<file path="config.mk">
export PLATFORM = ihp-sg13g2
export DESIGN_NAME = seq_divider8
export DESIGN_NICKNAME = d
export VERILOG_FILES = /design/src/rtl/arith_pkg.sv /design/src/rtl/div_restore_step.sv /design/src/rtl/seq_divider8.sv
export SDC_FILE = /design/constraint.sdc
export NUM_CORES = 1
export LEC_CHECK = 0
export ABC_AREA = 1
export BUFFER_PORTS_ARGS = -buffer_cell sg13g2_buf_2
export CORE_UTILIZATION = 50
export CTS_CLUSTER_DIAMETER = 80
export DETAILED_ROUTE_END_ITERATION = 12
export GPL_TIMING_DRIVEN = 0
export PLACE_DENSITY = 0.84
export SYNTH_ARGS = -nofsm -noshare
export SYNTH_HDL_FRONTEND = slang
export SYNTH_HIERARCHICAL = 1
export SYNTH_SLANG_ARGS = --single-unit
</file>
<file path="constraint.sdc">
create_clock -name clk -period 1.9 [get_ports clk]
set_input_delay 0.095 -clock clk [delete_from_list [all_inputs] [get_ports clk]]
set_output_delay 0.095 -clock clk [all_outputs]
set_load 0.05 [all_outputs]
</file>
<file path="src/rtl/arith_pkg.sv">
// Shared arithmetic-library definitions: divider FSM states, counter sizing
// and the quotient value reported for a division by zero.
package arith_pkg;

  // Divider control states
  typedef enum logic [1:0] {
    IDLE = 2'd0,
    RUN  = 2'd1,
    DONE = 2'd2
  } div_state_e;

  // Widest operand the library supports
  localparam int MAX_WIDTH = 32;

  // Default operand width and the matching iteration counter width
  localparam int DEF_WIDTH = 8;
  localparam int CNT_W     = $clog2(DEF_WIDTH + 1);

  // Quotient reported when the divisor is zero (all ones, sliced to width)
  localparam logic [MAX_WIDTH-1:0] DBZ_QUOTIENT = {MAX_WIDTH{1'b1}};

  // Counter width able to hold the values 0..width
  function automatic int cnt_width(input int width);
    return $clog2(width + 1);
  endfunction

endpackage

</file>
<file path="src/rtl/div_restore_step.sv">
// One radix-2 restoring division step: shift the next dividend bit into the
// partial remainder, trial-subtract the divisor, keep or restore.
module div_restore_step #(
  parameter int WIDTH = 8
) (
  input  logic [WIDTH-1:0] i_part_rem,
  input  logic             i_next_bit,
  input  logic [WIDTH-1:0] i_divisor,
  output logic [WIDTH-1:0] o_part_rem,
  output logic             o_q_bit
);

  logic [WIDTH:0] w_shifted;
  logic [WIDTH:0] w_trial;

  // Partial remainder is always below the divisor, so the shifted value fits
  // in WIDTH+1 bits and the trial difference sign is its MSB.
  assign w_shifted = {i_part_rem, i_next_bit};
  assign w_trial   = w_shifted - {1'b0, i_divisor};

  // Keep the trial difference when non-negative, otherwise restore
  always_comb begin
    o_q_bit    = ~w_trial[WIDTH];
    o_part_rem = w_shifted[WIDTH-1:0];
    if (o_q_bit) begin
      o_part_rem = w_trial[WIDTH-1:0];
    end else begin
      o_part_rem = w_shifted[WIDTH-1:0];
    end
  end

endmodule

</file>
<file path="src/rtl/seq_divider8.sv">
// Sequential unsigned restoring divider producing one quotient bit per clock,
// with a start/busy/done handshake and a divide-by-zero flag.
module seq_divider8
  import arith_pkg::*;
#(
  parameter int WIDTH = 8
) (
  input  logic             clk,
  input  logic             rst,
  input  logic             start,
  input  logic [WIDTH-1:0] dividend,
  input  logic [WIDTH-1:0] divisor,
  output logic             busy,
  output logic             done,
  output logic [WIDTH-1:0] quotient,
  output logic [WIDTH-1:0] remainder,
  output logic             div_by_zero
);

  localparam int C_CNT_W = cnt_width(WIDTH);
  localparam logic [C_CNT_W-1:0] C_LAST_STEP = C_CNT_W'(WIDTH - 1);
  localparam logic [C_CNT_W-1:0] C_CNT_ONE   = C_CNT_W'(1);

  div_state_e         r_state;
  logic [WIDTH-1:0]   r_part_rem;
  logic [WIDTH-1:0]   r_dividend;   // dividend bits shift out, quotient bits shift in
  logic [WIDTH-1:0]   r_divisor;
  logic [C_CNT_W-1:0] r_count;
  logic [WIDTH-1:0]   r_quotient;
  logic [WIDTH-1:0]   r_remainder;
  logic               r_dbz;

  div_state_e         w_state_nxt;
  logic [WIDTH-1:0]   w_part_rem_nxt;
  logic [WIDTH-1:0]   w_dividend_nxt;
  logic [WIDTH-1:0]   w_divisor_nxt;
  logic [C_CNT_W-1:0] w_count_nxt;
  logic [WIDTH-1:0]   w_quotient_nxt;
  logic [WIDTH-1:0]   w_remainder_nxt;
  logic               w_dbz_nxt;

  logic [WIDTH-1:0]   w_step_rem;
  logic               w_step_qbit;

  div_restore_step #(
    .WIDTH(WIDTH)
  ) u_step (
    .i_part_rem (r_part_rem),
    .i_next_bit (r_dividend[WIDTH-1]),
    .i_divisor  (r_divisor),
    .o_part_rem (w_step_rem),
    .o_q_bit    (w_step_qbit)
  );

  // Next-state and datapath-update decode; results only change on DONE entry
  always_comb begin
    w_state_nxt     = r_state;
    w_part_rem_nxt  = r_part_rem;
    w_dividend_nxt  = r_dividend;
    w_divisor_nxt   = r_divisor;
    w_count_nxt     = r_count;
    w_quotient_nxt  = r_quotient;
    w_remainder_nxt = r_remainder;
    w_dbz_nxt       = r_dbz;
    case (r_state)
      IDLE, DONE: begin
        if (start) begin
          if (divisor != {WIDTH{1'b0}}) begin
            w_state_nxt    = RUN;
            w_part_rem_nxt = {WIDTH{1'b0}};
            w_dividend_nxt = dividend;
            w_divisor_nxt  = divisor;
            w_count_nxt    = {C_CNT_W{1'b0}};
          end else begin
            w_state_nxt     = DONE;
            w_quotient_nxt  = DBZ_QUOTIENT[WIDTH-1:0];
            w_remainder_nxt = dividend;
            w_dbz_nxt       = 1'b1;
          end
        end else begin
          w_state_nxt = IDLE;
        end
      end
      RUN: begin
        w_part_rem_nxt = w_step_rem;
        w_dividend_nxt = {r_dividend[WIDTH-2:0], w_step_qbit};
        w_count_nxt    = r_count + C_CNT_ONE;
        if (r_count == C_LAST_STEP) begin
          w_state_nxt     = DONE;
          w_quotient_nxt  = {r_dividend[WIDTH-2:0], w_step_qbit};
          w_remainder_nxt = w_step_rem;
          w_dbz_nxt       = 1'b0;
        end else begin
          w_state_nxt = RUN;
        end
      end
      default: begin
        w_state_nxt = IDLE;
      end
    endcase
  end

  // State and datapath registers; reset aborts any division in flight
  always_ff @(posedge clk or posedge rst) begin
    if (rst) begin
      r_state     <= IDLE;
      r_part_rem  <= {WIDTH{1'b0}};
      r_dividend  <= {WIDTH{1'b0}};
      r_divisor   <= {WIDTH{1'b0}};
      r_count     <= {C_CNT_W{1'b0}};
      r_quotient  <= {WIDTH{1'b0}};
      r_remainder <= {WIDTH{1'b0}};
      r_dbz       <= 1'b0;
    end else begin
      r_state     <= w_state_nxt;
      r_part_rem  <= w_part_rem_nxt;
      r_dividend  <= w_dividend_nxt;
      r_divisor   <= w_divisor_nxt;
      r_count     <= w_count_nxt;
      r_quotient  <= w_quotient_nxt;
      r_remainder <= w_remainder_nxt;
      r_dbz       <= w_dbz_nxt;
    end
  end

  assign busy        = (r_state == RUN);
  assign done        = (r_state == DONE);
  assign quotient    = r_quotient;
  assign remainder   = r_remainder;
  assign div_by_zero = r_dbz;

endmodule

</file>
==> results of run 1 <==
[metrics by stage]
stage | instance area, sq um | TNS (ps) | setup WS, ps | total power (W)
finish | 5592 | 0 | 80.93 | 0.005334
detailed placement | 5209 | -313.8 | -105.9 | 0.004548
CTS | 5354 | 0 | 12.06 | 0.004956
global route | 5592 | -300.9 | -79.31 | 0.005680
floorplan | 4699 | 0 | 368.2 | 0.003905
global placement | 5035 | 0 | 168.6 | 0.004361
[worst min path at each step]
| stage | from | end | slack, ps |
|---|---|---|---|
| floorplan | divisor[2] | r_divisor[2] | 190 |
| global placement | divisor[2] | r_divisor[2] | 270 |
| detailed placement | divisor[7] | r_divisor[7] | 270 |
| CTS | divisor[7] | r_divisor[7] | 20 |
| global route | divisor[4] | r_divisor[4] | 10 |
| finish | divisor[4] | r_divisor[4] | 40 |
[layer usage]
metal | track usage | up-vias | part of all wire
Metal5 | 0 | - | 0.0023
Metal4 | 0.001626 | 2 | 0.061
Metal1 | - | 1284 | -
Metal2 | 0.1990 | 1115 | 0.51
Metal3 | 0.1128 | 100 | 0.43
[cell families after synthesis]
family                 count (synthesis)
AND/OR/NAND/NOR                      209
buffers and inverters                 48
flip-flops                            47
AO/OA/AOI/OAI                         26
XOR/XNOR                              12
[placed cells by master (no fill, tap or decap), types with 3 or more instances in the layout]
| master | count |
|---|---|
| nand3_1 | 26 |
| buf_1 | 52 |
| nand2_2 | 23 |
| nand2b_1 | 5 |
| nand2_1 | 110 |
| dfrbpq_2 | 3 |
| xnor2_1 | 11 |
| nor2_1 | 29 |
| o21ai_1 | 22 |
| inv_1 | 35 |
| nor2_2 | 5 |
| nor3_1 | 9 |
| buf_4 | 10 |
| dfrbpq_1 | 44 |
| a21oi_1 | 3 |
| buf_2 | 42 |
[worst register-to-register path: cells and delay by family, from the launching register on]
family | cells | stage delay (ps)
buffers and inverters | 7 | 440
DFF | 1 | 210
xor gates and xnor gates | 1 | 110
and+or+nand+nor | 12 | 740
AOI/OAI and AO/OA | 2 | 210
[sequential cells by signal (all words and copies together) (netlist names)]
| name | cells |
|---|---|
| div_by_zero | 1 |
| quotient | 8 |
| r_count | 4 |
| r_dividend | 8 |
| r_divisor | 8 |
| r_part_rem | 8 |
| r_state | 2 |
| remainder | 8 |
[layout make-up]
class | count | area, sq um
Buffer | 12 | 119.8
Clock buffer | 9 | 130.6
Clock inverter | 1 | 5.443
Fill cell | 485 | 3525
Inverter | 36 | 199.6
Multi-Input combinational cell | 247 | 2107
Sequential cell | 47 | 2308
Timing Repair Buffer | 85 | 722.1
[power by group]
| group | internal, W | switching, W |
|---|---|---|
| Combinational | 0.00108 | 0.00165 |
| Sequential | 0.00202 | 0.000200 |
| Clock | 0.000176 | 0.000209 |
[timing repair]
| item | 4_1_cts | 5_1_grt |
|---|---|---|
| resized for setup | 4 | 11 |
| setup endpoints to repair | 5 | 13 |
| gates cloned | 0 | 0 |
| setup buffers | 0 | 24 |
| pin swaps | 1 | 12 |
| hold endpoints to repair | 0 | 0 |
==> flow_summary.yaml, run 1 <==
detailed_routing:
  antenna_left: 0
  vias: 2501
  wl_per_cell_microns: 22.13
  dr.first_iter.drc_count: 168
  wl_metal3_mm: 4.112
  viasPerCell: 5.723
  wl_metal4_microns: 590
  drt-metal2-wl_mm: 4.947
  wl_mm: 9.672
  first_pass_iters: 4
  drc: 0
yosys:
  yosysTopAreaCellShare: 0.4900
  synth_area_leader_cell: "dfrbpq_1"
  ys_ff_latch: 47
  synth.net_count: 361
  yosys-top-cells-count: "nand2_1, dfrbpq_1, inv_1"
  yosys.area_share.simple: 0.3544
  synth_comb_area_leader: "simple AND/OR/NAND/NOR gates"
  synthCells: 342
  synth_top_flop_cell: "dfrbpq_1"
  synth_warnings: 4
  ys_types: 20
  synth_area_leaders: "dfrbpq_1, nand2_1, nand3_1, nor2_1, o21ai_1"
  muxShareOfSynthArea: 0
  synthXorXnorAreaFrac: 0.03707
  yosysSeqAreaShare: 0.4900
  netlist_area_sq_um: 4699
  synth_area_per_cell_sq_um: 13.74
  synth_compound_area_frac: 0.05057
  yosysMostFrequentCell: "nand2_1"
setup_path:
  worstSetupStartpointType: "flip-flop"
  rr_worst_depth: 22
  cpPeakStageDelay_ps: 210
  crit_slowest_cell: "dfrbpq_2"
  startpoint: "r_divisor[0]"
  crit_family: "simple AND/OR/NAND/NOR gates"
  cp-end-kind: "flip-flop"
  cp.required_ps: 2010
  cp_max_fo: 4
  worst_r2r_endpoint: "remainder[6]"
  crit_path_end: "remainder[6]"
  cp_cell_sequence: "inv_2 > nor2_2 > o21ai_1 > nand2_1 > nand2_2 > nand2_2 > nand2_2 > nand2_2 > nand3_1 > buf_1 > buf_1 > buf_1 > buf_1 > buf_1 > buf_1 > nand2_1 > xnor2_1 > o21ai_1 > nand2_1 > nand2_1 > nand3_1 > nand2_1"
  crit_buf_inv: 7
  cp.arrival_ps: 1930
  worstSetupPathType: "reg2reg"
  r2r_slack_ps: 80
  worst_r2r_startpoint: "r_divisor[0]"
  crit_top_cell: "buf_1"
  cp.depth: 22
cells_and_area:
  drive_above_1_share: 0.1991
  area_delta_synth_final_pct: 19.00
  layout.cells.non_filler: 437
  postLayoutCoreUtil: 0.6133
  antenna_cells: 0
  fin_nets: 457
floorplanning:
  taps: 0
  core_sq_um: 9117
  fp.dieH_microns: 131.9
  initial_utilization: 0.5154
  rows: 25
  die_w_microns: 131.9
  ios: 38
  dieArea_sq_um: 17410
clock_network:
  cts_tree: "done"
  htreeDepth: 3
  cts_root_buffer: "buf_4"
  cts_hold_buf: 0
  cts_sinks: 47
  clock_latency_ps: 230
  clk_path_buf_depth: 2
  cts_buffers: 9
  path_clk_slew_ps: 50
timing:
  drv_slew: 0
  hold_violations: 0
  rsz0062_at_grt: "true"
  layout_min_cycle_time_ps: 1819
  drv_fanout: 0
  fmax_mhz: 549.7
  holdWs_ps: 36.21
  setup_viol_count_final: 0
  fin_skew_ps: 5.633
  finalCritPeriodShare: 0.9574
  slew_headroom: 0.8998
  worst_pin_slew_ps: 251.4
grt:
  grt_max_degree: 9
  grtUsageTotal: 0.07557
  grt-ovfl-total: 0
  grt_pass1_vias: 2437
  antenna_found_initial: 0
  grt_pass1_wl_mm: 14.85
power:
  power.density_nw_per_um2: 953.8
  peakVddDrop_v: 0.01130
  p_leak_nw: 250.6
placed_design:
  io_buffers: 37
  place_inst: 403
  dp_hpwl_mm: 7.210
  gp_congestion: 0.4815
run_status:
  status: "finished clean"
run:
  maxCapViolations: 0
hold_path:
  min_path_type: "in2reg"
  holdPathStages: 3
No activity file was read; power rests on OpenSTA's default activity.
==> run 2, diff against run 1 <==
--- a/config.mk
+++ b/config.mk
@@ -7,11 +7,13 @@
 export LEC_CHECK = 0
 export ABC_AREA = 1
 export BUFFER_PORTS_ARGS = -buffer_cell sg13g2_buf_2
+export CORE_ASPECT_RATIO = 0.7
 export CORE_UTILIZATION = 50
 export CTS_CLUSTER_DIAMETER = 80
 export DETAILED_ROUTE_END_ITERATION = 12
 export GPL_TIMING_DRIVEN = 0
 export PLACE_DENSITY = 0.84
+export SKIP_LAST_GASP = 1
 export SYNTH_ARGS = -nofsm -noshare
 export SYNTH_HDL_FRONTEND = slang
 export SYNTH_HIERARCHICAL = 1
==> flow_summary.yaml, run 2 (same netlist as run 1, synthesis figures left out) <==
timing:
  slew_headroom: 0.9023
  drv_slew: 0
  drv_fanout: 0
  finalCritPeriodShare: 0.9878
  fin_skew_ps: 4.868
  worst_pin_slew_ps: 245.1
  rsz0062_at_grt: "true"
  layout_min_cycle_time_ps: 1877
  hold_violations: 0
  fmax_mhz: 532.8
  setup_viol_count_final: 0
placed_design:
  dpl_cell_area_sq_um: 5202
  dp_hpwl_mm: 7.200
  gp_congestion: 0.4703
  io_buffers: 37
floorplanning:
  initial_utilization: 0.5139
  die_w_microns: 150.9
  fp.dieH_microns: 116.1
  core_sq_um: 9145
  rows: 21
  taps: 0
  dieArea_sq_um: 17520
  ios: 38
setup_path:
  cp.required_ps: 2010
  cp.arrival_ps: 1990
  cp_cell_sequence: "nor2_2 > o21ai_1 > nand2_1 > nand2_2 > nand2_2 > nand2_2 > nand2_2 > nand3_1 > nand3_1 > nand2_2 > nand2_2 > nand2_2 > nand2_2 > buf_8 > buf_16 > o21ai_1 > nand2_2 > nand2_2 > nand3_1 > nand2_1"
  worstSetupPathType: "reg2reg"
  crit_slowest_cell: "dfrbpq_2"
  cp_max_fo: 8
  rr_worst_depth: 20
  worstSetupStartpointType: "flip-flop"
  cp-end-kind: "flip-flop"
  cpPeakStageDelay_ps: 210
  crit_top_cell: "nand2_2"
cells_and_area:
  drive_above_1_share: 0.2037
  antenna_cells: 0
  stdcell_area_sq_um: 5558
  final_common_cell: "nand2_1"
  fill_cells: 499
  fin_nets: 452
  area_delta_synth_final_pct: 18.26
  layout_common_cells: "nand2_1, buf_1, dfrbpq_1"
clock_network:
  cts_sinks: 47
  clock_latency_ps: 230
  path_clk_slew_ps: 50
  cts_hold_buf: 0
  cts_buffers: 9
  cts_tree: "done"
  cts_root_buffer: "buf_4"
  htreeDepth: 3
  clk_path_buf_depth: 2
power:
  p_total_w: 0.005271
  peakVddDrop_v: 0.009193
  power_switching_w: 0.002035
  p_leak_nw: 253.7
  power.density_nw_per_um2: 948.4
  combPwrFrac: 0.507
  p_int_w: 0.003235
  switching_share: 0.3861
  p_clk_frac: 0.073
  seqPwrFrac: 0.420
detailed_routing:
  dr.first_iter.drc_count: 179
  first_pass_iters: 4
  wl_per_cell_microns: 21.88
  drc: 0
  wl_mm: 9.454
  wl_metal3_mm: 4.460
  antenna_left: 0
  vias: 2411
  drt-metal2-wl_mm: 4.593
  wl_metal4_microns: 400
  viasPerCell: 5.581
grt:
  grt_pass1_vias: 2398
  grt-ovfl-total: 0
  grt_max_degree: 9
  antenna_found_initial: 0
  grtUsageTotal: 0.07199
  grt_pass1_wl_mm: 14.39
run_status:
  status: "finished clean"
run:
  maxCapViolations: 0
hold_path:
  holdPathStages: 3
  min_path_type: "in2reg"
==> run 2: power by group through the flow <==
stage | logic, W | registers (W) | clock network (W)
6_report | 0.00267 | 0.00221 | 0.000386
5_1_grt | 0.00294 | 0.00225 | 0.000431
4_1_cts | 0.00237 | 0.00221 | 0.000397
3_5_place_dp | 0.00232 | 0.00222 | 0
3_3_place_gp | 0.00216 | 0.00220 | 0
2_1_floorplan | 0.00146 | 0.00245 | 0
==> run 2: worst paths after layout <==
kind / from / to / slack, ps
max: r_dividend[7] / remainder[4] / 20
min: divisor[6] / r_divisor[6] / 20
max reg2reg: r_dividend[7] / remainder[4] / 20
min reg2reg: remainder[6] / remainder[6] / 290
max in group asynchronous: rst / quotient[1] / 1090
min in group asynchronous: rst / quotient[7] / 240
==> run 2: cell type report <==
| type | instances | area [sq um] | area share |
|---|---|---|---|
| flip-flops and latches | 47 | 2310 | 0.4156 |
| inverters | 36 | 199.6 | 0.03591 |
| multi-input cells | 247 | 2107 | 0.3790 |
| clock inverters | 1 | 5.443 | 0.0009794 |
| clock buffers | 9 | 130.6 | 0.02351 |
| plain buffers | 12 | 119.8 | 0.02155 |
| repair buffers | 80 | 685.8 | 0.1234 |
==> run 2: critical path: cells and delay by family, from the launching register on <==
family / cells / cell delay [ps]
flops: 1 / 210
buf+inv: 2 / 180
simple gates: 16 / 1130
compound gates: 2 / 250
==> run 2: layer usage <==
layer	up-vias	global-route usage	part of all wire
Metal1	1278	-	-
Metal2	1046	0.1592	0.49
Metal3	87	0.1304	0.47
Metal4	0	0.0005071	0.042
Metal5	-	0	0
==> run 2: metrics by stage <==
step	setup WS (ps)	hold WS, ps	setup TNS (ps)	cells	util
global route	-112.9	9.203	-658.7	432	0.6077
floorplan	368.2	194.4	0	342	-
global placement	136.0	265.7	0	379	0.5506
detailed placement	-155.2	268.5	-565.4	402	0.5688
CTS	2.484	14.83	0	418	0.5897
finish	23.17	23.24	0	432	0.6077
==> run 2: repair_timing <==
action                                  CTS  global route
resized for setup                         4            12
setup buffers                             6            15
endpoints found under the setup margin    5            11
gates cloned                              0             0
pin swaps                                 1             9
==> run 3, diff against run 2 <==
--- a/config.mk
+++ b/config.mk
@@ -5,12 +5,12 @@
 export SDC_FILE = /design/constraint.sdc
 export NUM_CORES = 1
 export LEC_CHECK = 0
-export ABC_AREA = 1
 export BUFFER_PORTS_ARGS = -buffer_cell sg13g2_buf_2
 export CORE_ASPECT_RATIO = 0.7
 export CORE_UTILIZATION = 50
 export CTS_CLUSTER_DIAMETER = 80
 export DETAILED_ROUTE_END_ITERATION = 12
+export GPL_ROUTABILITY_DRIVEN = 0
 export GPL_TIMING_DRIVEN = 0
 export PLACE_DENSITY = 0.84
 export SKIP_LAST_GASP = 1
==> flow_summary.yaml, run 3 <==
run_status:
  status: "finished clean"
yosys:
  yosys.area_share.simple: 0.1539
  ys_types: 33
  synth_warnings: 4
  yosysMostFrequentCell: "dfrbpq_1"
  synth_area_per_cell_sq_um: 18.22
  synthCells: 255
  synth_area_leader_cell: "dfrbpq_1"
  yosys-top-cells-count: "dfrbpq_1, mux2_1, a21o_1"
  netlist_area_sq_um: 4645
  yosysSeqAreaShare: 0.4957
  ys_ff_latch: 47
  synthXorXnorAreaFrac: 0.03438
  synth_area_leaders: "dfrbpq_1, mux2_1, a21o_1, a221oi_1, a21oi_1"
  synth_compound_area_frac: 0.1605
  synth_top_flop_cell: "dfrbpq_1"
  synth_comb_area_leader: "compound AO/OA/AOI/OAI gates"
  synth.net_count: 274
  muxShareOfSynthArea: 0.09766
  yosysTopAreaCellShare: 0.4957
timing:
  fin_skew_ps: 4.846
  finalCritPeriodShare: 0.9239
  fmax_mhz: 569.7
  rsz0062_at_grt: "false"
  setup_tns_ps: 0
  layout_min_cycle_time_ps: 1755
  hold_violations: 0
  holdWs_ps: 66.82
  worst_pin_slew_ps: 362.3
  drv_fanout: 0
  setup_slack_ps: 144.6
  slew_headroom: 0.8555
  drv_slew: 0
  setup_viol_count_final: 0
grt:
  grt_pass1_wl_mm: 14.63
  grt_max_degree: 9
  antenna_found_initial: 0
  grtUsageTotal: 0.07402
  grt_pass1_vias: 2251
  grt-ovfl-total: 0
floorplanning:
  core_sq_um: 8673
  dieArea_sq_um: 17370
  initial_utilization: 0.5356
  taps: 0
  die_w_microns: 150.2
  rows: 20
  fp.dieH_microns: 115.6
  ios: 38
clock_network:
  cts_tree: "done"
  clk_path_buf_depth: 2
  cts_buffers: 9
  htreeDepth: 3
  cts_hold_buf: 0
  clock_latency_ps: 230
  post-cts-setup-buffer-count: 0
  path_clk_slew_ps: 50
  cts_sinks: 47
  cts_root_buffer: "buf_4"
  ctsResizeCount: 0
placed_design:
  dpl_cell_area_sq_um: 5118
  dp_hpwl_mm: 7.173
  io_buffers: 37
  place_ws_ps: 181.2
cells_and_area:
  multi_input_area_sq_um: 2074
  fill_cells: 458
  antenna_cells: 0
  layout_common_cells: "dfrbpq_1, buf_2, mux2_1"
  drive_above_1_share: 0.2025
  ff_latch_area_sq_um: 2302
  stdcell_area_sq_um: 5255
  final_common_cell: "dfrbpq_1"
  area_delta_synth_final_pct: 13.12
  postLayoutCoreUtil: 0.6059
  fin_nets: 341
power:
  p_leak_nw: 244.0
  peakVddDrop_v: 0.009858
  power.density_nw_per_um2: 936.9
setup_path:
  cp_max_fo: 8
  cp.required_ps: 2010
  cp-end-kind: "flip-flop"
  worstSetupStartpointType: "flip-flop"
  cp.arrival_ps: 1870
  worstSetupPathType: "reg2reg"
detailed_routing:
  viasPerCell: 6.480
  first_pass_iters: 4
  vias: 2080
  dr.first_iter.drc_count: 123
  wl_per_cell_microns: 28.07
  wl_mm: 9.009
  drc: 0
  antenna_left: 0
hold_path:
  min_path_type: "in2reg"
run:
  maxCapViolations: 0
[run 3: changes by cell type in the layout (fill, tap and decap cells not counted), sizes merged, moves of 13 or more]
| cell | previous run | this run |
|---|---|---|
| nand2 | 133 | 15 |
| mux2 | 0 | 25 |
| buf | 101 | 77 |
| nand3 | 26 | 2 |
| a21o | 0 | 21 |
| nor2 | 34 | 14 |
| inv | 37 | 20 |
| a221oi | 0 | 13 |
[run 3: cell type report]
type / count / area share
clock buffers: 9 / 0.02486
flip-flops and latches: 47 / 0.4382
plain buffers: 12 / 0.03142
clock inverters: 1 / 0.001036
repair buffers: 56 / 0.09012
inverters: 19 / 0.01968
multi-input cells: 177 / 0.3947
[run 3: routing by layer]
layer	vias to the layer above	wire, microns	track usage
Metal5	-	18	0
Metal4	2	214	0
Metal3	42	4415	0.1346
Metal2	969	4360	0.1637
Metal1	1067	-	-
[run 3: per-stage QoR]
stage / power (W) / cells
after detailed placement: 0.004525 / 311
after global routing: 0.005237 / 321
after floorplan: 0.003934 / 255
final: 0.004923 / 321
after CTS: 0.004921 / 321
after global placement: 0.004368 / 292
[run 3: kinds of logic after synthesis]
| kind of cell | count (synthesis) |
|---|---|
| simple gates | 77 |
| flops | 47 |
| compound gates | 64 |
| buf+inv | 31 |
| xor+xnor | 11 |
| mux | 25 |
[run 3: worst paths after layout]
| kind | start | to | slack [ps] | depth (start not counted) |
|---|---|---|---|---|
| setup / recovery | r_dividend[7] | remainder[6] | 140 | 10 |
| hold / removal | divisor[3] | r_divisor[3] | 70 | 2 |
| setup reg to reg | r_dividend[7] | remainder[6] | 140 | 10 |
| hold reg to reg | div_by_zero | div_by_zero | 300 | 2 |
| max in group asynchronous | rst | r_divisor[7] | 1290 | 4 |
| min in group asynchronous | rst | r_part_rem[3] | 240 | 3 |
[run 3: critical path, cell delays in order, from the launching register on]
cell and delay [ps]:
dfrbpq_1 220, nand2b_2 130, a21oi_2 90, a221oi_1 340, o21ai_1 150, buf_4 120, a221oi_1 190, xnor2_1 130
and2_1 120, a21o_1 80, mux2_1 80
[run 3: where the power goes]
part	total, W	switching, W	internal (W)
clock network	0.000394	0.000218	0.000176
logic	0.00232	0.00128	0.00104
registers	0.00221	0.000226	0.00199
total	0.00492	0.00172	0.00320
